The PDK used here is ASAP7 with modified .lib files: the timing, capacitance and power values were changed, while the .lef, .gds and wire RC files are unchanged. All results below are for the modified .lib, and differ from what the original PDK gives.

File: src/rtl/pc_stack_unit.sv
// pc_stack_unit
//   Program counter plus bounded return-address stack for the multicycle core.
//   Each commit selects the next PC (sequential, branch/call, jump, return or
//   halt) and optionally pushes the return address pc+1 or pops one off.
//
// Ports
//   clk, reset        rising-edge clock, asynchronous active-low reset
//   pc_write          commit strobe
//   pc_src            next-PC select
//   push, pop         CALL / RET stack requests
//   cond_ok           branch/call condition
//   target_addr       branch/call/JR target
//   jump_addr         JPC target
//   pc, pc_plus1      current PC (registered) and pc+1 (combinational)
//   halted            sticky halt flag
//   stack_empty/full  occupancy flags
//   stack_depth       occupied entries
//   stack_err         sticky overflow/underflow/push-pop conflict
module pc_stack_unit #(
    parameter int                    ADDR_WIDTH  = 32,
    parameter int                    STACK_DEPTH = 8,
    parameter logic [ADDR_WIDTH-1:0] RESET_PC    = '0
) (
    input  logic                           clk,
    input  logic                           reset,
    input  logic                           pc_write,
    input  logic [2:0]                     pc_src,
    input  logic                           push,
    input  logic                           pop,
    input  logic                           cond_ok,
    input  logic [ADDR_WIDTH-1:0]          target_addr,
    input  logic [ADDR_WIDTH-1:0]          jump_addr,
    output logic [ADDR_WIDTH-1:0]          pc,
    output logic [ADDR_WIDTH-1:0]          pc_plus1,
    output logic                           halted,
    output logic                           stack_empty,
    output logic                           stack_full,
    output logic [$clog2(STACK_DEPTH):0]   stack_depth,
    output logic                           stack_err
);
    localparam int IW  = $clog2(STACK_DEPTH);
    localparam int SPW = IW + 1;

    typedef enum logic {RUN = 1'b0, HALT = 1'b1} state_t;

    state_t                  state, nxt_state;
    logic [SPW-1:0]          sp, nxt_sp;
    logic [ADDR_WIDTH-1:0]   nxt_pc;
    logic                    wr_en, err_set;
    logic [IW-1:0]           top_idx;
    logic [ADDR_WIDTH-1:0]   mem [STACK_DEPTH];

    assign pc_plus1    = pc + 1'b1;
    assign stack_depth = sp;
    assign stack_empty = (sp == '0);
    assign stack_full  = (sp == SPW'(STACK_DEPTH));
    assign halted      = (state == HALT);
    // When full, sp[IW-1:0] is 0 and the decrement wraps to the last slot.
    assign top_idx     = sp[IW-1:0] - IW'(1);

    always_ff @(posedge clk or negedge reset) begin
        if (!reset) begin
            state     <= RUN;
            pc        <= RESET_PC;
            sp        <= '0;
            stack_err <= 1'b0;
        end else begin
            state <= nxt_state;
            pc    <= nxt_pc;
            sp    <= nxt_sp;
            if (err_set) stack_err <= 1'b1;
        end
    end

    // Stack storage is not reset; occupancy is tracked solely by sp.
    always_ff @(posedge clk) begin
        if (wr_en) mem[sp[IW-1:0]] <= pc_plus1;
    end

    always_comb begin
        nxt_state = state;
        nxt_pc    = pc;
        nxt_sp    = sp;
        wr_en     = 1'b0;
        err_set   = 1'b0;
        if (state == RUN && pc_write) begin
            nxt_pc = pc_plus1;
            case (pc_src)
                3'b000: begin
                    // RET only when pop is requested alone; the conflict case
                    // is handled below.
                    if (pop && !push) begin
                        if (stack_empty) begin
                            err_set = 1'b1;
                        end else begin
                            nxt_pc = mem[top_idx];
                            nxt_sp = sp - 1'b1;
                        end
                    end
                end
                3'b001: if (cond_ok) nxt_pc = target_addr;
                3'b100: nxt_pc = jump_addr;
                3'b101: begin
                    nxt_pc    = pc;
                    nxt_state = HALT;
                end
                default: ;
            endcase
            if (push && pop) begin
                err_set = 1'b1;
                if (pc_src != 3'b101) nxt_pc = pc_plus1;
            end else if (push) begin
                // Push is independent of the PC select and of cond_ok.
                if (stack_full) begin
                    err_set = 1'b1;
                end else begin
                    wr_en  = 1'b1;
                    nxt_sp = sp + 1'b1;
                end
            end
        end
    end
endmodule

File: config.mk
export PLATFORM = asap7
export DESIGN_NAME = pc_stack_unit
export DESIGN_NICKNAME = d
export VERILOG_FILES = /design/src/rtl/pc_stack_unit.sv
export SDC_FILE = /design/constraint.sdc
export NUM_CORES = 1
export LEC_CHECK = 0
export ABC_AREA = 0
export ABC_CLOCK_PERIOD_IN_PS = 820
export BUFFER_PORTS_ARGS = -buffer_cell BUFx4_ASAP7_75t_R
export CORE_MARGIN = 1.2
export CORE_UTILIZATION = 37
export CORNER = WC
export DETAILED_ROUTE_END_ITERATION = 6
export MAX_ROUTING_LAYER = M5
export RECOVER_POWER = 50
export SYNTH_ARGS = -nofsm -noshare
export SYNTH_HDL_FRONTEND = slang
export SYNTH_SLANG_ARGS = --single-unit
export WC_NLDM_LIB_FILES = /design/modified/asap7sc7p5t_AO_RVT_SS_nldm_211120.lib /design/modified/asap7sc7p5t_INVBUF_RVT_SS_nldm_220122.lib /design/modified/asap7sc7p5t_OA_RVT_SS_nldm_211120.lib /design/modified/asap7sc7p5t_SIMPLE_RVT_SS_nldm_211120.lib /design/modified/asap7sc7p5t_SEQ_RVT_SS_nldm_220123.lib
File: constraint.sdc
# times in ps, capacitances in fF
create_clock -name clk -period 820 [get_ports clk]
set_clock_uncertainty 10 [all_clocks]
set_input_delay 205 -clock clk [delete_from_list [all_inputs] [get_ports clk]]
set_output_delay 205 -clock clk [all_outputs]
set_load 1 [all_outputs]
File: asap7_excerpts/config.mk
# Some lines of asap7/config.mk
# The design's config.mk overrides what is set with ?=.
export DONT_USE_CELLS          = *x1p*_ASAP7* *xp*_ASAP7*
export DONT_USE_CELLS          += SDF* ICG*
export PLACE_DENSITY ?= 0.60
export MIN_ROUTING_LAYER       ?= M2
export MIN_CLK_ROUTING_LAYER   ?= M4
export MAX_ROUTING_LAYER       ?= M7
File: asap7_excerpts/tech.lef
# Some lines of asap7/lef/asap7_tech_1x_201209.lef
LAYER M1
  TYPE ROUTING ;
  DIRECTION VERTICAL ;
  PITCH 0.036 ;
  WIDTH 0.018 ;
END M1
LAYER M2
  TYPE ROUTING ;
  DIRECTION HORIZONTAL ;
  WIDTH 0.018 ;
  PITCH 0.045 0.036 ;
END M2
LAYER M3
  TYPE ROUTING ;
  DIRECTION VERTICAL ;
  PITCH 0.036 ;
  WIDTH 0.018 ;
END M3
LAYER M4
  TYPE ROUTING ;
  DIRECTION HORIZONTAL ;
  PITCH 0.048 ;
  WIDTH 0.024 ;
END M4
LAYER M5
  TYPE ROUTING ;
  DIRECTION VERTICAL ;
  PITCH 0.048 ;
  WIDTH 0.024 ;
END M5
LAYER M6
  TYPE ROUTING ;
  DIRECTION HORIZONTAL ;
  PITCH 0.064 ;
  WIDTH 0.032 ;
END M6
LAYER M7
  TYPE ROUTING ;
  DIRECTION VERTICAL ;
  PITCH 0.064 ;
  WIDTH 0.032 ;
  TYPE ROUTING ;
  DIRECTION VERTICAL ;
END M7
# Some lines of asap7/lef/asap7sc7p5t_28_R_1x_220121a.lef
SITE asap7sc7p5t
  CLASS CORE ;
  SIZE 0.054 BY 0.270 ;
END asap7sc7p5t
File: asap7_excerpts/setRC.tcl
# Some lines of asap7/setRC.tcl
# kohm/um and fF/um, for estimates until the routed wires are extracted.
set_layer_rc -layer M2 -resistance 4.62311E-02 -capacitance 1.84542E-01
set_layer_rc -layer M3 -resistance 3.63251E-02 -capacitance 1.53955E-01
set_layer_rc -layer M4 -resistance 2.03083E-02 -capacitance 1.89434E-01
set_layer_rc -layer M5 -resistance 1.93005E-02 -capacitance 1.71593E-01
set_layer_rc -layer M6 -resistance 1.18619E-02 -capacitance 1.76146E-01
set_layer_rc -layer M7 -resistance 1.25311E-02 -capacitance 1.47030E-01
set_wire_rc -signal -resistance 3.23151E-02 -capacitance 1.73323E-01
set_wire_rc -clock -resistance 5.13971E-02 -capacitance 1.44549E-01
File: asap7_excerpts/modified/cells.lib
/* modified .lib (not the original values) */
/* An excerpt, not the whole library; the values are the modified ones that the flow read. Cells:
   for some kinds of gate, the type with the most total area after synthesis of run 1. It also
   covers part of the worst setup path after synthesis of run 1. Some of that path's arcs have their
   delay table, with only the index points near the path's slews and loads. Where several tables fit
   an arc's edges, the slowest sets its delay; tables that set no delay on this path are left out.
   Further tables are examples, with their first few index points only. All files have the units and
   conditions of the first. Everything else is left out. */
/* /design/modified/asap7sc7p5t_AO_RVT_SS_nldm_211120.lib (modified) */
library (asap7sc7p5t_AO_RVT_SS_nldm_211120) {
  delay_model : table_lookup;
  capacitive_load_unit (1,ff);
  leakage_power_unit : "1pW";
  time_unit : "1ps";
  voltage_unit : "1V";
  nom_voltage : 0.63;
  lu_table_template (delay_template_7x7_x1) {
    variable_1 : input_net_transition;
    variable_2 : total_output_net_capacitance;
  }
  power_lut_template (power_template_7x7_x1) {
    variable_1 : input_transition_time;
    variable_2 : total_output_net_capacitance;
  }
  cell (AO21x1_ASAP7_75t_R) {
    area : 0.08748;
    leakage_power () {
      value : 2026.37;
    }
    pin (Y) {
      direction : output;
      function : "(A1 * A2) + (B)";
      timing () {
        related_pin : "A1";
        timing_sense : positive_unate;
        timing_type : combinational;
        cell_rise (delay_template_7x7_x1) {
          index_1 ("5, 10, 20");
          index_2 ("0.72, 1.44");
          values ( \
            "32.1348, 38.9729", \
            "33.7793, 40.6214", \
            "36.9598, 43.7573" \
          );
        }
      }
      internal_power () {
        related_pin : "B";
        when : "(!A1 * !A2)";
        rise_power (power_template_7x7_x1) {
          index_1 ("5, 10, 20");
          index_2 ("0.72, 1.44");
          values ( \
            "0.0602742, 0.0622515", \
            "0.0585283, 0.060582", \
            "0.0553182, 0.0571353" \
          );
        }
      }
    }
    pin (A1) {
      direction : input;
      capacitance : 0.421895;
    }
    pin (A2) {
      direction : input;
      capacitance : 0.433167;
    }
    pin (B) {
      direction : input;
      capacitance : 0.433896;
    }
  }
}
/* /design/modified/asap7sc7p5t_INVBUF_RVT_SS_nldm_220122.lib (modified) */
library (asap7sc7p5t_INVBUF_RVT_SS_nldm_211120) {
  lu_table_template (delay_template_7x7_x1) {
    variable_1 : input_net_transition;
    variable_2 : total_output_net_capacitance;
  }
  power_lut_template (power_template_7x7_x1) {
    variable_1 : input_transition_time;
    variable_2 : total_output_net_capacitance;
  }
  cell (BUFx2_ASAP7_75t_R) {
    area : 0.0729;
    leakage_power () {
      value : 2112.21;
    }
    pin (Y) {
      direction : output;
      function : "A";
      timing () {
        related_pin : "A";
        timing_sense : positive_unate;
        timing_type : combinational;
        cell_rise (delay_template_7x7_x1) {
          index_1 ("5, 10");
          index_2 ("1.44, 2.88");
          values ( \
            "22.9427, 27.9225", \
            "24.7259, 29.7281" \
          );
        }
      }
      internal_power () {
        related_pin : "A";
        rise_power (power_template_7x7_x1) {
          index_1 ("5, 10, 20");
          index_2 ("1.44, 2.88, 5.76");
          values ( \
            "0.127349, 0.133149, 0.137688", \
            "0.125588, 0.131194, 0.135782", \
            "0.121715, 0.126465, 0.131309" \
          );
        }
      }
    }
    pin (A) {
      direction : input;
      capacitance : 0.460915;
    }
  }
  cell (INVx1_ASAP7_75t_R) {
    area : 0.04374;
    leakage_power () {
      value : 417.223;
    }
    pin (Y) {
      direction : output;
      function : "!A";
      timing () {
        related_pin : "A";
        timing_sense : negative_unate;
        timing_type : combinational;
        cell_rise (delay_template_7x7_x1) {
          index_1 ("5, 10");
          index_2 ("0.72, 1.44");
          values ( \
            "7.7501, 11.4062", \
            "9.13029, 12.8116" \
          );
        }
      }
    }
    pin (A) {
      direction : input;
      capacitance : 0.648218;
    }
  }
}
/* /design/modified/asap7sc7p5t_OA_RVT_SS_nldm_211120.lib (modified) */
library (asap7sc7p5t_OA_RVT_SS_nldm_211120) {
  lu_table_template (delay_template_7x7_x1) {
    variable_1 : input_net_transition;
    variable_2 : total_output_net_capacitance;
  }
  cell (OA222x2_ASAP7_75t_R) {
    area : 0.17496;
    leakage_power () {
      value : 1927.76;
    }
    pin (Y) {
      direction : output;
      function : "(A1 * B1 * C1) + (A1 * B1 * C2) + (A1 * B2 * C1) + (A1 * B2 * C2) + (A2 * B1 * C1) + (A2 * B1 * C2) + (A2 * B2 * C1) + (A2 * B2 * C2)";
      timing () {
        related_pin : "A1";
        timing_sense : positive_unate;
        timing_type : combinational;
        cell_rise (delay_template_7x7_x1) {
          index_1 ("5, 10, 20");
          index_2 ("1.44, 2.88, 5.76");
          values ( \
            "61.0815, 70.2618, 85.273", \
            "62.8724, 72.0153, 87.0428", \
            "66.5031, 75.627, 90.7013" \
          );
        }
      }
    }
    pin (A1) {
      direction : input;
      capacitance : 0.564129;
    }
    pin (A2) {
      direction : input;
      capacitance : 0.518717;
    }
    pin (B1) {
      direction : input;
      capacitance : 0.518055;
    }
    pin (B2) {
      direction : input;
      capacitance : 0.473434;
    }
    pin (C1) {
      direction : input;
      capacitance : 0.521619;
    }
    pin (C2) {
      direction : input;
      capacitance : 0.490638;
    }
  }
}
/* /design/modified/asap7sc7p5t_SIMPLE_RVT_SS_nldm_211120.lib (modified) */
library (asap7sc7p5t_SIMPLE_RVT_SS_nldm_211120) {
  lu_table_template (delay_template_7x7_x1) {
    variable_1 : input_net_transition;
    variable_2 : total_output_net_capacitance;
  }
  cell (AND2x2_ASAP7_75t_R) {
    area : 0.08748;
    leakage_power () {
      value : 1309.91;
    }
    pin (Y) {
      direction : output;
      function : "(A * B)";
      timing () {
        related_pin : "A";
        timing_sense : positive_unate;
        timing_type : combinational;
        cell_rise (delay_template_7x7_x1) {
          index_1 ("5, 10");
          index_2 ("1.44, 2.88");
          values ( \
            "28.6149, 34.3525", \
            "30.0569, 35.7917" \
          );
        }
      }
    }
    pin (A) {
      direction : input;
      capacitance : 0.389322;
    }
    pin (B) {
      direction : input;
      capacitance : 0.426638;
    }
  }
  cell (NAND2x1_ASAP7_75t_R) {
    area : 0.08748;
    leakage_power () {
      value : 907.711;
    }
    pin (Y) {
      direction : output;
      function : "(!A) + (!B)";
      timing () {
        related_pin : "A";
        timing_sense : negative_unate;
        timing_type : combinational;
        cell_rise (delay_template_7x7_x1) {
          index_1 ("5, 10, 20");
          index_2 ("0.72, 1.44, 2.88");
          values ( \
            "13.8885, 18.2924, 26.9145", \
            "15.414, 19.8557, 28.5137", \
            "18.6964, 23.1111, 31.7693" \
          );
        }
      }
    }
    pin (A) {
      direction : input;
      capacitance : 0.767666;
    }
    pin (B) {
      direction : input;
      capacitance : 0.767289;
    }
  }
  cell (NOR2x1_ASAP7_75t_R) {
    area : 0.08748;
    leakage_power () {
      value : 1284.9;
    }
    pin (Y) {
      direction : output;
      function : "(!A * !B)";
      timing () {
        related_pin : "A";
        timing_sense : negative_unate;
        timing_type : combinational;
        cell_rise (delay_template_7x7_x1) {
          index_1 ("5, 10");
          index_2 ("0.72, 1.44, 2.88");
          values ( \
            "14.7814, 19.7105, 29.4611", \
            "16.5114, 21.4771, 31.2678" \
          );
        }
      }
    }
    pin (A) {
      direction : input;
      capacitance : 0.78037;
    }
    pin (B) {
      direction : input;
      capacitance : 0.793193;
    }
  }
  cell (OR3x1_ASAP7_75t_R) {
    area : 0.08748;
    leakage_power () {
      value : 1201.74;
    }
    pin (Y) {
      direction : output;
      function : "(A) + (B) + (C)";
      timing () {
        related_pin : "A";
        timing_sense : positive_unate;
        timing_type : combinational;
        cell_fall (delay_template_7x7_x1) {
          index_1 ("10, 20, 40");
          index_2 ("0.72, 1.44");
          values ( \
            "34.8609, 39.5582", \
            "36.7427, 41.4389", \
            "41.4548, 46.1219" \
          );
        }
      }
    }
    pin (A) {
      direction : input;
      capacitance : 0.477786;
    }
    pin (B) {
      direction : input;
      capacitance : 0.444486;
    }
    pin (C) {
      direction : input;
      capacitance : 0.444939;
    }
  }
  cell (OR4x1_ASAP7_75t_R) {
    area : 0.10206;
    pin (Y) {
      direction : output;
      function : "(A) + (B) + (C) + (D)";
      timing () {
        related_pin : "A";
        timing_sense : positive_unate;
        timing_type : combinational;
        cell_fall (delay_template_7x7_x1) {
          index_1 ("80, 160, 320");
          index_2 ("2.88, 5.76");
          values ( \
            "71.3649, 85.6154", \
            "83.7545, 98.498", \
            "102.251, 117.397" \
          );
        }
      }
      timing () {
        related_pin : "C";
        timing_sense : positive_unate;
        timing_type : combinational;
        cell_fall (delay_template_7x7_x1) {
          index_1 ("20, 40");
          index_2 ("0.72, 1.44, 2.88, 5.76, 11.52");
          values ( \
            "49.8955, 55.2565, 63.8402, 78.0529, 103.214", \
            "52.8341, 58.1908, 66.7848, 80.9843, 106.125" \
          );
        }
      }
    }
    pin (A) {
      direction : input;
      capacitance : 0.48197;
    }
    pin (B) {
      direction : input;
      capacitance : 0.443596;
    }
    pin (C) {
      direction : input;
      capacitance : 0.440092;
    }
    pin (D) {
      direction : input;
      capacitance : 0.456703;
    }
  }
  cell (TIEHIx1_ASAP7_75t_R) {
    area : 0.04374;
    leakage_power () {
      value : 0.688397;
    }
    pin (H) {
      direction : output;
      function : "1";
    }
  }
  cell (XNOR2x2_ASAP7_75t_R) {
    area : 0.16038;
    leakage_power () {
      value : 2525.57;
    }
    pin (Y) {
      direction : output;
      function : "(A * B) + (!A * !B)";
      timing () {
        related_pin : "B";
        timing_sense : negative_unate;
        timing_type : combinational;
        when : "!A";
        cell_rise (delay_template_7x7_x1) {
          index_1 ("10, 20, 40");
          index_2 ("2.88, 5.76, 11.52");
          values ( \
            "69.6595, 83.3238, 109.82", \
            "73.8546, 87.5514, 114.035", \
            "81.8539, 95.7361, 122.093" \
          );
        }
      }
    }
    pin (A) {
      direction : input;
      capacitance : 0.893169;
    }
    pin (B) {
      direction : input;
      capacitance : 0.850203;
    }
  }
}
/* /design/modified/asap7sc7p5t_SEQ_RVT_SS_nldm_220123.lib (modified) */
library (asap7sc7p5t_SEQ_RVT_SS_nldm_220123) {
  lu_table_template (delay_template_7x7) {
    variable_1 : input_net_transition;
    variable_2 : total_output_net_capacitance;
  }
  power_lut_template (passive_power_template_7x1) {
    variable_1 : input_transition_time;
  }
  cell (DFFASRHQNx1_ASAP7_75t_R) {
    area : 0.37908;
    pin (QN) {
      direction : output;
      function : "IQN";
      timing () {
        related_pin : "CLK";
        timing_sense : non_unate;
        timing_type : rising_edge;
        cell_fall (delay_template_7x7) {
          index_1 ("5, 10");
          index_2 ("2.88, 5.76");
          values ( \
            "140.257, 167.999", \
            "142.763, 170.486" \
          );
        }
      }
    }
    pin (CLK) {
      direction : input;
      capacitance : 0.47738;
    }
    pin (D) {
      direction : input;
      capacitance : 0.580592;
    }
    pin (RESETN) {
      direction : input;
      capacitance : 0.774428;
    }
    pin (SETN) {
      direction : input;
      capacitance : 1.12905;
    }
    ff (IQN,IQNN) {
      clear : "!SETN";
      clocked_on : "CLK";
      next_state : "!D";
      preset : "!RESETN";
    }
  }
  cell (DFFHQNx1_ASAP7_75t_R) {
    area : 0.2916;
    leakage_power () {
      value : 2140.8;
    }
    pin (QN) {
      direction : output;
      function : "IQN";
    }
    pin (CLK) {
      direction : input;
      capacitance : 0.491302;
      internal_power () {
        when : "(!D * !QN)";
        fall_power (passive_power_template_7x1) {
          index_1 ("5, 10");
          values ( \
            "0.320424, 0.318931" \
          );
        }
      }
    }
    pin (D) {
      direction : input;
      capacitance : 0.577199;
    }
    ff (IQN,IQNN) {
      clocked_on : "CLK";
      next_state : "!D";
    }
  }
}
Results with the modified .lib:
## After elaboration in Yosys (flattened, before gate mapping)

Memory sizes are Yosys's and may differ from the RTL's.
Cells that the tools add are included.

- Mux-type cells: 25
- Add/sub/neg operators: 4
- Reductions and logical operators: 7
- Equal/unequal tests: 5
- Bitwise operators: 1

Operators with widths:

| cell | count |
|---|---|
| $mux W32 | 5 |
| $pmux W32 S4 | 1 |
| $add A32 B1 Y32 const B | 1 |
| $mux W4 | 6 |
| $mux W1 | 13 |
| $eq A3 B3 Y1 const B | 2 |
| $add A4 B1 Y4 const B | 1 |
| $eq A4 B4 Y1 const B | 1 |
| $logic_not A4 Y1 | 1 |
| $sub A4 B1 Y4 const B | 1 |
| $eq A3 B1 Y1 const B | 1 |
| $logic_and A1 B1 Y1 | 3 |
| $logic_not A3 Y1 | 1 |
| $ne A3 B3 Y1 const B | 1 |
| $sub A3 B1 Y3 const B | 1 |
| $reduce_and A2 Y1 | 1 |
| $logic_not A1 Y1 | 1 |
| $not A1 Y1 | 1 |

- Bits in writable memories: 256
- Register bits after elaboration: 38
- Memories kept: 1

Memories:

| name | depth | bits a word | rd ports | clocked after memory_dff | wr ports | RTL line | RTL |
|---|---|---|---|---|---|---|---|
| mem | 8 | 32 | 1 | 0 | 1 | 51 | `logic [ADDR_WIDTH-1:0] mem [STACK_DEPTH];` |

## Longest topological paths before layout

Gate-level depths: netlist of run 1.

- Depth after elaboration: 8
- Gate-level depth with buffers: 10
- Mapped depth without buffers: 6

## Worst setup path after synthesis of run 1

OpenSTA, ideal clock, no wires.

- Kind: reg2out
- Start point: register pc[0]
- End point: output pc_plus1[28]
- Data arrival time: 458.4 ps
- Setup slack: 146.6 ps
- Stages on the path, launching flop included: 6
- Cells stage by stage: DFFASRHQNx1 -> OR4x1 -> OR3x1 -> OR4x1 -> OR4x1 -> XNOR2x2

- Longest elaborated chain between the ends: 1

RTL lines:

| what | RTL line | RTL |
|---|---|---|
| from (decl) | 33 | `output logic [ADDR_WIDTH-1:0] pc,` |
| from (signal assigned) | 69 | `pc <= nxt_pc;` |
| $add A32 B1 Y32 | 53 | `assign pc_plus1 = pc + 1'b1;` |
| to (decl) | 34 | `output logic [ADDR_WIDTH-1:0] pc_plus1,` |

No other way between the ends.

## Final worst setup path of run 1

- Start point: register pc[5]
- End point: output pc_plus1[25]

The elaborated chain is that of the path after synthesis.

## Cells and area after synthesis of run 1, for the excerpt's cell types

Cells by type:

| cell | count | area of all instances (um^2) |
|---|---|---|
| DFFHQNx1 | 256 | 74.650 |
| BUFx2 | 389 | 28.358 |
| AO21x1 | 301 | 26.331 |
| NOR2x1 | 246 | 21.520 |
| DFFASRHQNx1 | 38 | 14.405 |
| AND2x2 | 80 | 6.998 |
| OA222x2 | 29 | 5.074 |
| XNOR2x2 | 22 | 3.528 |
| NAND2x1 | 35 | 3.062 |
| OR3x1 | 32 | 2.799 |
| INVx1 | 52 | 2.274 |
| OR4x1 | 16 | 1.633 |
| TIEHIx1 | 1 | 0.044 |
| types not in the excerpt (20) | 280 | 36.144 |
| all cells | 1,777 | 226.821 |

## Worst setup path after synthesis of run 1, arc by arc

OpenSTA, ideal clock, no wires.

- Kind: reg2out
- Clock arrival at the launching flip-flop: 0.0 ps

Arc by arc:

| cell | pins | edge in and out | slew at the input (ps) | fanout | load capacitance (fF) | cell delay (ps) |
|---|---|---|---|---|---|---|
| DFFASRHQNx1 | CLK->QN | rise->fall | 0.0 | 5 | 3.06 | 139.5 |
| OR4x1 | A->Y | fall->fall | 83.5 | 5 | 3.00 | 72.5 |
| OR3x1 | A->Y | fall->fall | 39.5 | 3 | 1.42 | 45.9 |
| OR4x1 | C->Y | fall->fall | 22.1 | 5 | 2.96 | 64.6 |
| OR4x1 | C->Y | fall->fall | 39.3 | 1 | 0.77 | 53.1 |
| XNOR2x2 | B->Y | fall->rise | 20.3 | 10 | 4.75 | 82.9 |

- Data arrival time: 458.4 ps
- Required time: 605.0 ps
- Setup slack: 146.6 ps

Results with the modified .lib:
==> run_results.csv, run 1 <==
group,metric,value,unit
run_status,status,"finished clean",
place,port_buffers,144,
floorplan,die_h,27.2,um
finish,final_cell_mix,"AO21x1 (301), DFFHQNx1 (256), NOR2x1 (246)",
floorplan,initial_core_util,0.374,
sta,finalHoldViolCount,0,
finish,antenna_cells,0,
sta,tightest_slew,317,ps
logic_synthesis,synthArstFlopShare,0.129,
finish,nets,1746,
sta,period_needed,814,ps
logic_synthesis,yosys.area.top_type,"DFFHQNx1",
routing,routedWlPerCell,3.18,um
logic_synthesis,synth_top_area_frac,0.329,
clock_network,cts_hold_buf,0,
floorplan,ioPinCount,145,
routing,wl_m3,2630,um
logic_synthesis,yosysWarnings,1,
finish,areaGrowthSynthToFinish,3.59,%
pwr,p_sw_frac,0.386,
pwr,pwr-share-comb,0.466,
pwr,vdd_ir_drop_max,2.01,mV
logic_synthesis,synthSimpleGateAreaFrac,0.179,
worst_hold_path,hold_depth,2,
sta,min_period_over_period,0.993,
sta,rsz0062_at_grt,"yes",
sta,hold-worst-slack,110,ps
finish,layout.cells.non_filler,1867,
finish,fillCellCount,2769,
floorplan,rows,91,
setup_path,reg2reg_to,"pc[13]",
grt,grt_max_degree,46,
worst_hold_path,whs_endpoint,"stack_err",
logic_synthesis,ys_types,33,
pwr,seq_power_share,0.355,
routing,drt_iter0_markers,375,
setup_path,rr_worst_depth,8,
logic_synthesis,synth_xor_area_frac,0.0163,
logic_synthesis,synth-seq-area-share,0.393,
place,dp_hpwl,4110,um
clock_network,h-tree-depth,1,
worst_hold_path,hold_start,"stack_err",
sta,fmax,1230,MHz
setup_path,crit_arrival,599,ps
routing,antenna_left,0,
routing,wirelength,5930,um
logic_synthesis,netlist_area,227,um2
place,gp_congestion,0.712,
clock_network,clockRootBuffer,"BUFx8",
logic_synthesis,synth_area_leaders,"DFFHQNx1 (33%), BUFx2 (13%), AO21x1 (12%), NOR2x1 (9.5%), DFFASRHQNx1 (6.4%)",
routing,dr.pass1.iters,4,
setup_path,cp.required,605,ps
sta,fin_setup_tns,0,ps
routing,drc,0,
pwr,p_total,1.39,mW
grt,track_usage,0.121,
pwr,p_int,851,uW
floorplan,dieArea,738,um2
pwr,p_per_area,5920,nW/um2
finish,layout_commonest_cell,"AO21x1",
place,preCtsSetupSlack,69.9,ps
logic_synthesis,syn_inst,1777,
sta,setup_viol,0,
floorplan,die_w,27.2,um
setup_path,crit_fanout,6,
logic_synthesis,postSynthAreaPerCell,0.128,um2
logic_synthesis,synth_comb_area_leader,"compound AO/OA/AOI/OAI gates",
setup_path,critPathLaunchType,"flip-flop",
routing,route.m4.wl,623,um
pwr,p_leak,2620,nW
sta,drv_slew,0,
routing,top_layer,"M5",
logic_synthesis,synth_compound_area_frac,0.276,
pwr,p_switching,538,uW
sta,relSlewSlack,0.00979,
grt,grt_pass1_wl,8560,um
routing,vias,15618,
logic_synthesis,synthAdderAreaFrac,0,
worst_hold_path,hp-class,"reg -> reg",
clock_network,cts_tree,"built",
clock_network,clk_pin_slew,22,ps
routing,m2Wirelength,2530,um
routing,via_per_inst,8.37,
pwr,power_frac_clock,0.179,
setup_path,regToRegSetupSlack,18,ps
finish,drive_above_1_share,0.311,
clock_network,clock_latency,115,ps
setup_path,crit_type,"reg -> out",
logic_synthesis,ys_seq_elements,294,
sta,setup_slack,5.91,ps
clock_network,cts_buffers,19,
place,placed_cells,1811,
setup_path,critPathCaptureType,"output port",
setup_path,r2r_start,"stack_depth[1]",
clock_network,clock_path_buffers,3,
run,drv_cap,0,
grt,grt-ovfl-total,0,
clock_network,cts.sinks,294,
floorplan,core_area,606,um2
grt,grt_pass1_vias,13560,
logic_synthesis,synth_flop_cell,"DFFHQNx1",
## Yosys cell counts (all sizes together) (2+ instances only)
library cell / number
AOI221: 4
OA21: 45
OR2: 20
AO221: 28
AO222: 34
DFFHQN: 256
DFFASRHQN: 38
AO22: 26
NAND2: 35
AND2: 80
OA22: 17
AO32: 10
NOR2: 246
OR5: 2
OR3: 32
OAI21: 15
AND3: 20
OA211: 13
NOR3: 4
XNOR2: 22
OAI22: 9
AO21: 301
INV: 52
BUF: 391
AND4: 3
AOI211: 12
OA222: 29
OR4: 16
AOI21: 8
AOI22: 7
## logic make-up (layout without fill, tap and decap cells)
kind of cell / after synthesis / in the layout
AOI/OAI and AO/OA: 558 / 558
other: 1 / 38
DFF: 294 / 294
xor gates and xnor gates: 23 / 24
and+or+nand+nor: 458 / 458
buffers and inverters: 443 / 313
## worst max-delay path by stage
| stage | start | endpoint | slack [ps] |
|---|---|---|---|
| 2_1_floorplan | pc[0] | pc_plus1[28] | 147 |
| 3_3_place_gp | pc[2] | pc_plus1[25] | 71 |
| 3_5_place_dp | pc[2] | pc_plus1[25] | 70 |
| 4_1_cts | pc[6] | pc_plus1[25] | -8 |
| 5_1_grt | pc[11] | pc_plus1[25] | -14 |
| 6_report | pc[5] | pc_plus1[25] | 6 |
## metal layers
metal	global-route usage	up-vias
M7	-	-
M5	0.0163	0
M6	-	0
M2	0.240	8797
M4	0.0227	108
M3	0.176	1047
M1	-	5666
## area by class of cell
class / count / area, um2 / area share
Inverter: 52 / 2.27 / 0.00968
Clock inverter: 3 / 0.175 / 0.000745
Multi-Input combinational cell: 1040 / 107 / 0.456
Sequential cell: 294 / 89.1 / 0.379
Clock buffer: 30 / 7.06 / 0.0300
Tap cell: 182 / 5.31 / 0.0226
Timing Repair Buffer: 228 / 22.3 / 0.0950
Tie cell: 38 / 1.66 / 0.00707
## critical path, stage by stage (launching register included)
cell and delay (ps):
DFFASRHQNx1 127, OR4x1 59, OR3x2 59, OR4x1 71
OR3x1 45, XNOR2x2 84, BUFx6f 35
## state kept, by name, indices dropped and copies added (netlist names)
register,flops
stack_depth,4
mem,256
stack_err,1
halted,1
pc,32
## timing repair
action	4_1_cts	5_1_grt
setup buffers	17	5
pin swaps	12	12
gates cloned	1	0
setup endpoints to repair	13	11
gates resized for setup	10	3
## stage by stage
step                       util  area (um2)
final                     0.388         235
after floorplan               -         228
after global placement    0.372         226
after detailed placement  0.372         226
after CTS                 0.387         235
after global routing      0.388         235
## power groups by stage
| stage | combinational [mW] | clock, mW | sequential, mW |
|---|---|---|---|
| global placement | 0.626 | 0 | 0.502 |
| global route | 0.682 | 0.261 | 0.502 |
| CTS | 0.647 | 0.252 | 0.494 |
| detailed placement | 0.627 | 0 | 0.504 |
| floorplan | 0.560 | 0 | 0.493 |
| finish | 0.649 | 0.249 | 0.494 |
Power figures use the tool's default switching activity.
==> inputs of run 2 (changes only) <==
--- a/config.mk
+++ b/config.mk
@@ -5,10 +5,11 @@
 export SDC_FILE = /design/constraint.sdc
 export NUM_CORES = 1
 export LEC_CHECK = 0
-export ABC_AREA = 0
+export ABC_AREA = 1
 export ABC_CLOCK_PERIOD_IN_PS = 820
 export BUFFER_PORTS_ARGS = -buffer_cell BUFx4_ASAP7_75t_R
-export CORE_MARGIN = 1.2
+export CORE_ASPECT_RATIO = 0.8
+export CORE_MARGIN = 2
 export CORE_UTILIZATION = 37
 export CORNER = WC
 export DETAILED_ROUTE_END_ITERATION = 6
Results with the modified .lib:
==> run 2 against run 1 <==
- the run now ends with slew limit unresolved
- hold slack better by 4.9 ps
- design area is 18% higher
- combinational power is 32% higher
- largest power group unchanged
==> run_results.csv, run 2 <==
group,metric,value,unit
finish,multiInputGateArea,140,um2
setup_path,cp.required,605,ps
logic_synthesis,yosys.area.top_type,"DFFHQNx1",
setup_path,cp_cell_sequence,"INVx1, NAND2x1, NOR2x1, NAND2x2, NOR2x1, NAND2x1, NAND2x1, NAND2x1, BUFx4",
pwr,p_sw_frac,0.461,
floorplan,core_area,700,um2
routing,drc,0,
place,port_buffers,144,
logic_synthesis,postSynthAreaPerCell,0.118,um2
pwr,seq_power_share,0.311,
setup_path,crit_top_cell,"NAND2x1",
clock_network,cts_buffers,19,
worst_hold_path,hp-class,"reg -> reg",
setup_path,cp_slowest_cell,"DFFASRHQNx1",
floorplan,initial_core_util,0.377,
logic_synthesis,synth_top_area_frac,0.283,
finish,final_cell_mix,"NAND2x1 (395), NOR2x1 (352), DFFHQNx1 (256)",
clock_network,h-tree-depth,1,
setup_path,r2r_start,"stack_depth[0]",
grt,grt-ovfl-total,0,
routing,antenna_left,0,
sta,tightest_slew,322,ps
routing,vias,17833,
routing,wirelength,6820,um
sta,relSlewSlack,-0.00716,
logic_synthesis,synth.most_common_cell,"NAND2x1",
logic_synthesis,syn_inst,2240,
grt,grt_pass1_vias,15955,
floorplan,die_h,27.9,um
place,gp_congestion,0.654,
logic_synthesis,ys_top_cells_by_count,"NAND2x1 (395), NOR2x1 (351), BUFx2 (299), DFFHQNx1 (256), AO21x1 (223)",
pwr,p_total,1.61,mW
grt,grt_max_degree,49,
clock_network,cts_hold_buf,0,
logic_synthesis,netlist_area,264,um2
sta,finalHoldViolCount,0,
grt,grt_pass1_wl,9890,um
pwr,p_per_area,5820,nW/um2
floorplan,ioPinCount,145,
logic_synthesis,synth_area_leaders,"DFFHQNx1 (28%), NAND2x1 (13%), NOR2x1 (12%), BUFx2 (8.3%), AO21x1 (7.4%)",
setup_path,crit_type,"reg -> out",
pwr,p_leak,2690,nW
place,postPlaceCellArea,268,um2
finish,antenna_cells,0,
clock_network,clock_latency,118,ps
finish,design_area,276,um2
sta,drv_slew,13,
finish,drive_above_1_share,0.168,
finish,register_area,89.1,um2
grt,track_usage,0.110,
routing,dr.pass1.iters,6,
setup_path,crit_buf_inv,2,
finish,largest_reg_flops,256,
floorplan,dieArea,945,um2
logic_synthesis,synth-seq-area-share,0.337,
logic_synthesis,yosysWarnings,1,
sta,fmax,1230,MHz
clock_network,cts.sinks,294,
setup_path,cpPeakStageDelay,120,ps
finish,layout_commonest_cell,"NAND2x1",
pwr,p_int,864,uW
logic_synthesis,ys_types,32,
clock_network,clock_path_buffers,3,
sta,setup_viol,0,
worst_hold_path,hold_start,"mem[7][22]",
run_status,violations,"slew limit",
sta,fin_setup_tns,0,ps
finish,areaGrowthSynthToFinish,4.62,%
setup_path,crit_arrival,595,ps
clock_network,clk_pin_slew,23,ps
routing,drt_iter0_markers,327,
floorplan,die_w,33.9,um
logic_synthesis,synthArstFlopShare,0.129,
clock_network,clockRootBuffer,"BUFx8",
pwr,pwr-share-comb,0.534,
run_status,status,"finished, violations left",
sta,period_needed,810,ps
run,drv_cap,0,
setup_path,critical_path.startpoint,"pc[4]",
pwr,vdd_ir_drop_max,2.10,mV
setup_path,critPathLaunchType,"flip-flop",
floorplan,rows,87,
clock_network,cts_tree,"built",
routing,via_per_inst,7.38,
setup_path,crit_family,"simple AND/OR/NAND/NOR gates",
sta,rsz0062_at_grt,"yes",
setup_path,critPathCaptureType,"output port",
setup_path,crit_fanout,10,
logic_synthesis,synth_flop_cell,"DFFHQNx1",
routing,routedWlPerCell,2.82,um
pwr,p_switching,740,uW
pwr,power_frac_clock,0.156,
sta,min_period_over_period,0.988,
finish,fillCellCount,3333,
place,dp_hpwl,4740,um
finish,nets,2259,
logic_synthesis,ys_seq_elements,294,
==> run 2: area by class of cell <==
cell class	count	area share
Tie cell	38	0.00602
Inverter	225	0.0361
Clock buffer	27	0.0238
Tap cell	218	0.0230
Sequential cell	294	0.322
Clock inverter	6	0.00232
Timing Repair Buffer	217	0.0784
Multi-Input combinational cell	1391	0.508
==> run 2: cell families after synthesis <==
kind of cell           Yosys count  share of synthesized area
XOR/XNOR                        10                    0.00607
flip-flops                     294                      0.337
AO/OA/AOI/OAI                  458                      0.187
AND/OR/NAND/NOR                923                      0.338
buffers and inverters          554                      0.132
other                            1                   0.000166
==> run 2: per-layer routing <==
layer  up-vias  GRT usage  wire length [um]
M4         156     0.0140               538
M5           0     0.0148               194
M2       10008      0.207              2800
M1        6718          -                 -
M3         951      0.174              3280
M6           0          -                 0
M7           -          -                 0
==> run 2: power groups by stage <==
stage | Clock [mW] | Combinational [mW] | Sequential [mW]
final | 0.250 | 0.857 | 0.499
after global routing | 0.261 | 0.908 | 0.508
after floorplan | 0 | 0.721 | 0.504
after detailed placement | 0 | 0.839 | 0.513
after global placement | 0 | 0.835 | 0.511
after CTS | 0.251 | 0.858 | 0.500
==> run 2: path summary, 6_finish.rpt <==
check	slack, ps	depth (start not counted)	end
setup reg to reg	38	11	mem[3][11]
max in group asynchronous	594	1	pc[12]
hold reg to reg	114	2	mem[7][22]
hold / removal	114	2	mem[7][22]
min in group asynchronous	124	1	pc[27]
setup / recovery	10	9	pc_plus1[22]
==> run 2: worst reg2reg max path: stages (launching register included) <==
cell and delay, ps:
DFFASRHQNx1 145, NAND2x2 41, INVx3 12, NAND2x1 33
NOR2x1 60, NOR2x2 28, NAND2x1 26, NOR2x1 41
NAND2x1 27, INVx1 104, BUFx2 137, AO21x1 84
==> run 2: metrics by stage <==
| stage | setup WS (ps) | util | instances | hold WS, ps |
|---|---|---|---|---|
| 2_1_floorplan | 166 | - | 2277 | 110 |
| 3_3_place_gp | 105 | 0.382 | 2363 | 113 |
| 3_5_place_dp | 99.6 | 0.382 | 2363 | 112 |
| 4_1_cts | 2.19 | 0.394 | 2409 | 91.7 |
| 5_1_grt | -14.1 | 0.394 | 2416 | 117 |
| 6_report | 9.65 | 0.394 | 2416 | 114 |
==> run 2: repair_timing <==
item                                    CTS  global route
pin swaps                                 1             3
setup buffers                            13             7
endpoints found under the setup margin   14            12
resized for setup                         1             7
endpoints found under the hold margin     0             0
==> inputs of run 3 (changes only) <==
--- a/config.mk
+++ b/config.mk
@@ -8,7 +8,7 @@
 export ABC_AREA = 1
 export ABC_CLOCK_PERIOD_IN_PS = 820
 export BUFFER_PORTS_ARGS = -buffer_cell BUFx4_ASAP7_75t_R
-export CORE_ASPECT_RATIO = 0.8
+export CORE_ASPECT_RATIO = 1.25
 export CORE_MARGIN = 2
 export CORE_UTILIZATION = 37
 export CORNER = WC
Results with the modified .lib:
==> run 3 against run 2 <==
- the flow now finishes without violations
- core utilization barely moved
- clock power rose by 12%
- hold slack improved by 0.28 ps
- first-iteration DRC count fell by 5.8%
- die area did not move
- worst setup slack improved by 4.5 ps
- maximum frequency rose by 0.56%
- sequential power barely moved
- final cell count rose by 0.70%
- combinational power rose by 1%
- count of clock-buffer cells in the layout rose by 3
==> run_results.csv, run 3 (synthesis gave the netlist of run 2 again) <==
group,metric,value,unit
pwr,vdd_ir_drop_max,1.98,mV
routing,antenna_left,0,
grt,track_usage,0.110,
run_status,status,"finished clean",
floorplan,dieArea,945,um2
floorplan,die_w,27.9,um
place,port_buffers,144,
floorplan,rows,110,
pwr,p_int,898,uW
finish,drive_above_1_share,0.179,
setup_path,crit_type,"reg -> out",
clock_network,h-tree-depth,1,
sta,drv_slew,0,
finish,antenna_cells,0,
sta,setup_viol,0,
grt,grt_pass1_vias,15803,
sta,rsz0062_at_grt,"yes",
pwr,pwr-share-comb,0.526,
place,gp_congestion,0.686,
place,dp_hpwl,4860,um
run,drv_cap,0,
routing,drc,0,
clock_network,cts.sinks,294,
clock_network,cts_tree,"built",
setup_path,cpPeakStageDelay,123,ps
setup_path,cp.required,605,ps
routing,vias,17536,
finish,areaGrowthSynthToFinish,5.60,%
sta,hold-worst-slack,115,ps
grt,grt-ovfl-total,0,
routing,route.m4.wl,439,um
pwr,seq_power_share,0.304,
clock_network,clock_path_buffers,3,
pwr,p_total,1.65,mW
routing,wl_m3,3610,um
sta,tightest_slew,320,ps
grt,grt_pass1_wl,9860,um
pwr,p_sw_frac,0.453,
routing,wirelength,6840,um
sta,period_needed,806,ps
sta,relSlewSlack,0.000154,
clock_network,clockRootBuffer,"BUFx8",
routing,routedWlPerCell,2.81,um
pwr,p_switching,747,uW
routing,via_per_inst,7.21,
finish,final_cell_mix,"NAND2x1 (393), NOR2x1 (349), DFFHQNx1 (256)",
finish,largest_reg_flops,256,
finish,nets,2272,
routing,m2Wirelength,2540,um
clock_network,cts_buffers,21,
setup_path,cp_slowest_cell,"DFFASRHQNx1",
sta,min_period_over_period,0.983,
floorplan,core_area,707,um2
worst_hold_path,hp-class,"reg -> reg",
sta,finalHoldViolCount,0,
setup_path,critPathCaptureType,"output port",
sta,fmax,1240,MHz
pwr,p_per_area,5910,nW/um2
routing,dr.pass1.iters,4,
finish,layout_commonest_cell,"NAND2x1",
pwr,power_frac_clock,0.170,
setup_path,crit_arrival,591,ps
setup_path,crit_fanout,10,
grt,grt_max_degree,49,
clock_network,clock_latency,119,ps
floorplan,initial_core_util,0.373,
setup_path,crit_top_cell,"NAND2x1",
pwr,p_leak,2760,nW
clock_network,clk_pin_slew,21,ps
floorplan,die_h,33.9,um
setup_path,cp_cell_sequence,"INVx1, NAND2x1, NOR2x1, NAND2x2, NOR2x1, NAND2x1, NAND2x1, NAND2x1, BUFx4",
routing,drt_iter0_markers,308,
floorplan,ioPinCount,145,
setup_path,critPathLaunchType,"flip-flop",
[run 3: cell count changes in the layout (fill, tap and decap cells not counted), sizes merged]
cell	delta
INV	+2
BUF	+14
CKINVDC	-1
[run 3: critical path, delay by kind of cell, from the launching register on]
kind	cells	cell delay (ps)
simple gates	7	256
buf+inv	2	89
flops	1	123
[run 3: power by group through the flow]
stage	clock, mW	sequential [mW]	combinational [mW]
2_1_floorplan	0	0.504	0.721
3_3_place_gp	0	0.513	0.836
3_5_place_dp	0	0.514	0.841
4_1_cts	0.282	0.503	0.861
5_1_grt	0.293	0.509	0.918
6_report	0.279	0.501	0.867
[run 3: per-stage QoR]
step | TNS [ps] | cell area, um2 | setup slack (ps) | util | instances
final | 0 | 279 | 14.1 | 0.394 | 2433
after global routing | -32.3 | 279 | -12.6 | 0.394 | 2433
after CTS | 0 | 277 | 0.477 | 0.392 | 2417
after detailed placement | 0 | 267 | 96.3 | 0.378 | 2366
after global placement | 0 | 267 | 103 | 0.378 | 2366
after floorplan | 0 | 266 | 166 | - | 2277
[run 3: final timing paths]
check | start | to | slack, ps | depth (start not counted)
max | pc[4] | pc_plus1[22] | 14 | 9
min | mem[0][31] | mem[0][31] | 115 | 2
max reg2reg | stack_depth[1] | pc[7] | 25 | 10
min reg2reg | mem[0][31] | mem[0][31] | 115 | 2
max in group asynchronous | reset | pc[11] | 594 | 1
min in group asynchronous | reset | stack_err | 125 | 1
[run 3: routing by layer]
layer,share of wire,up-vias,track usage
M7,0,-,-
M6,0,0,-
M5,0.036,0,0.0188
M4,0.064,148,0.0128
M3,0.53,800,0.191
M2,0.37,9842,0.184
M1,-,6746,-
[run 3: what timing repair did]
item,CTS,global route
hold buffers,0,0
resized for setup,1,9
endpoints found under the setup margin,18,14
pin swaps,1,3
hold endpoints to repair,0,0
setup buffers,14,16
[run 3: final cells by class]
cell class | instances | area, um2
Timing Repair Buffer | 228 | 22.5
Fill cell | 3491 | 428
Clock inverter | 7 | 0.554
Inverter | 225 | 10.1
Tie cell | 38 | 1.66
Multi-Input combinational cell | 1391 | 141
Sequential cell | 294 | 89.1
Tap cell | 220 | 6.42
Clock buffer | 30 | 7.92
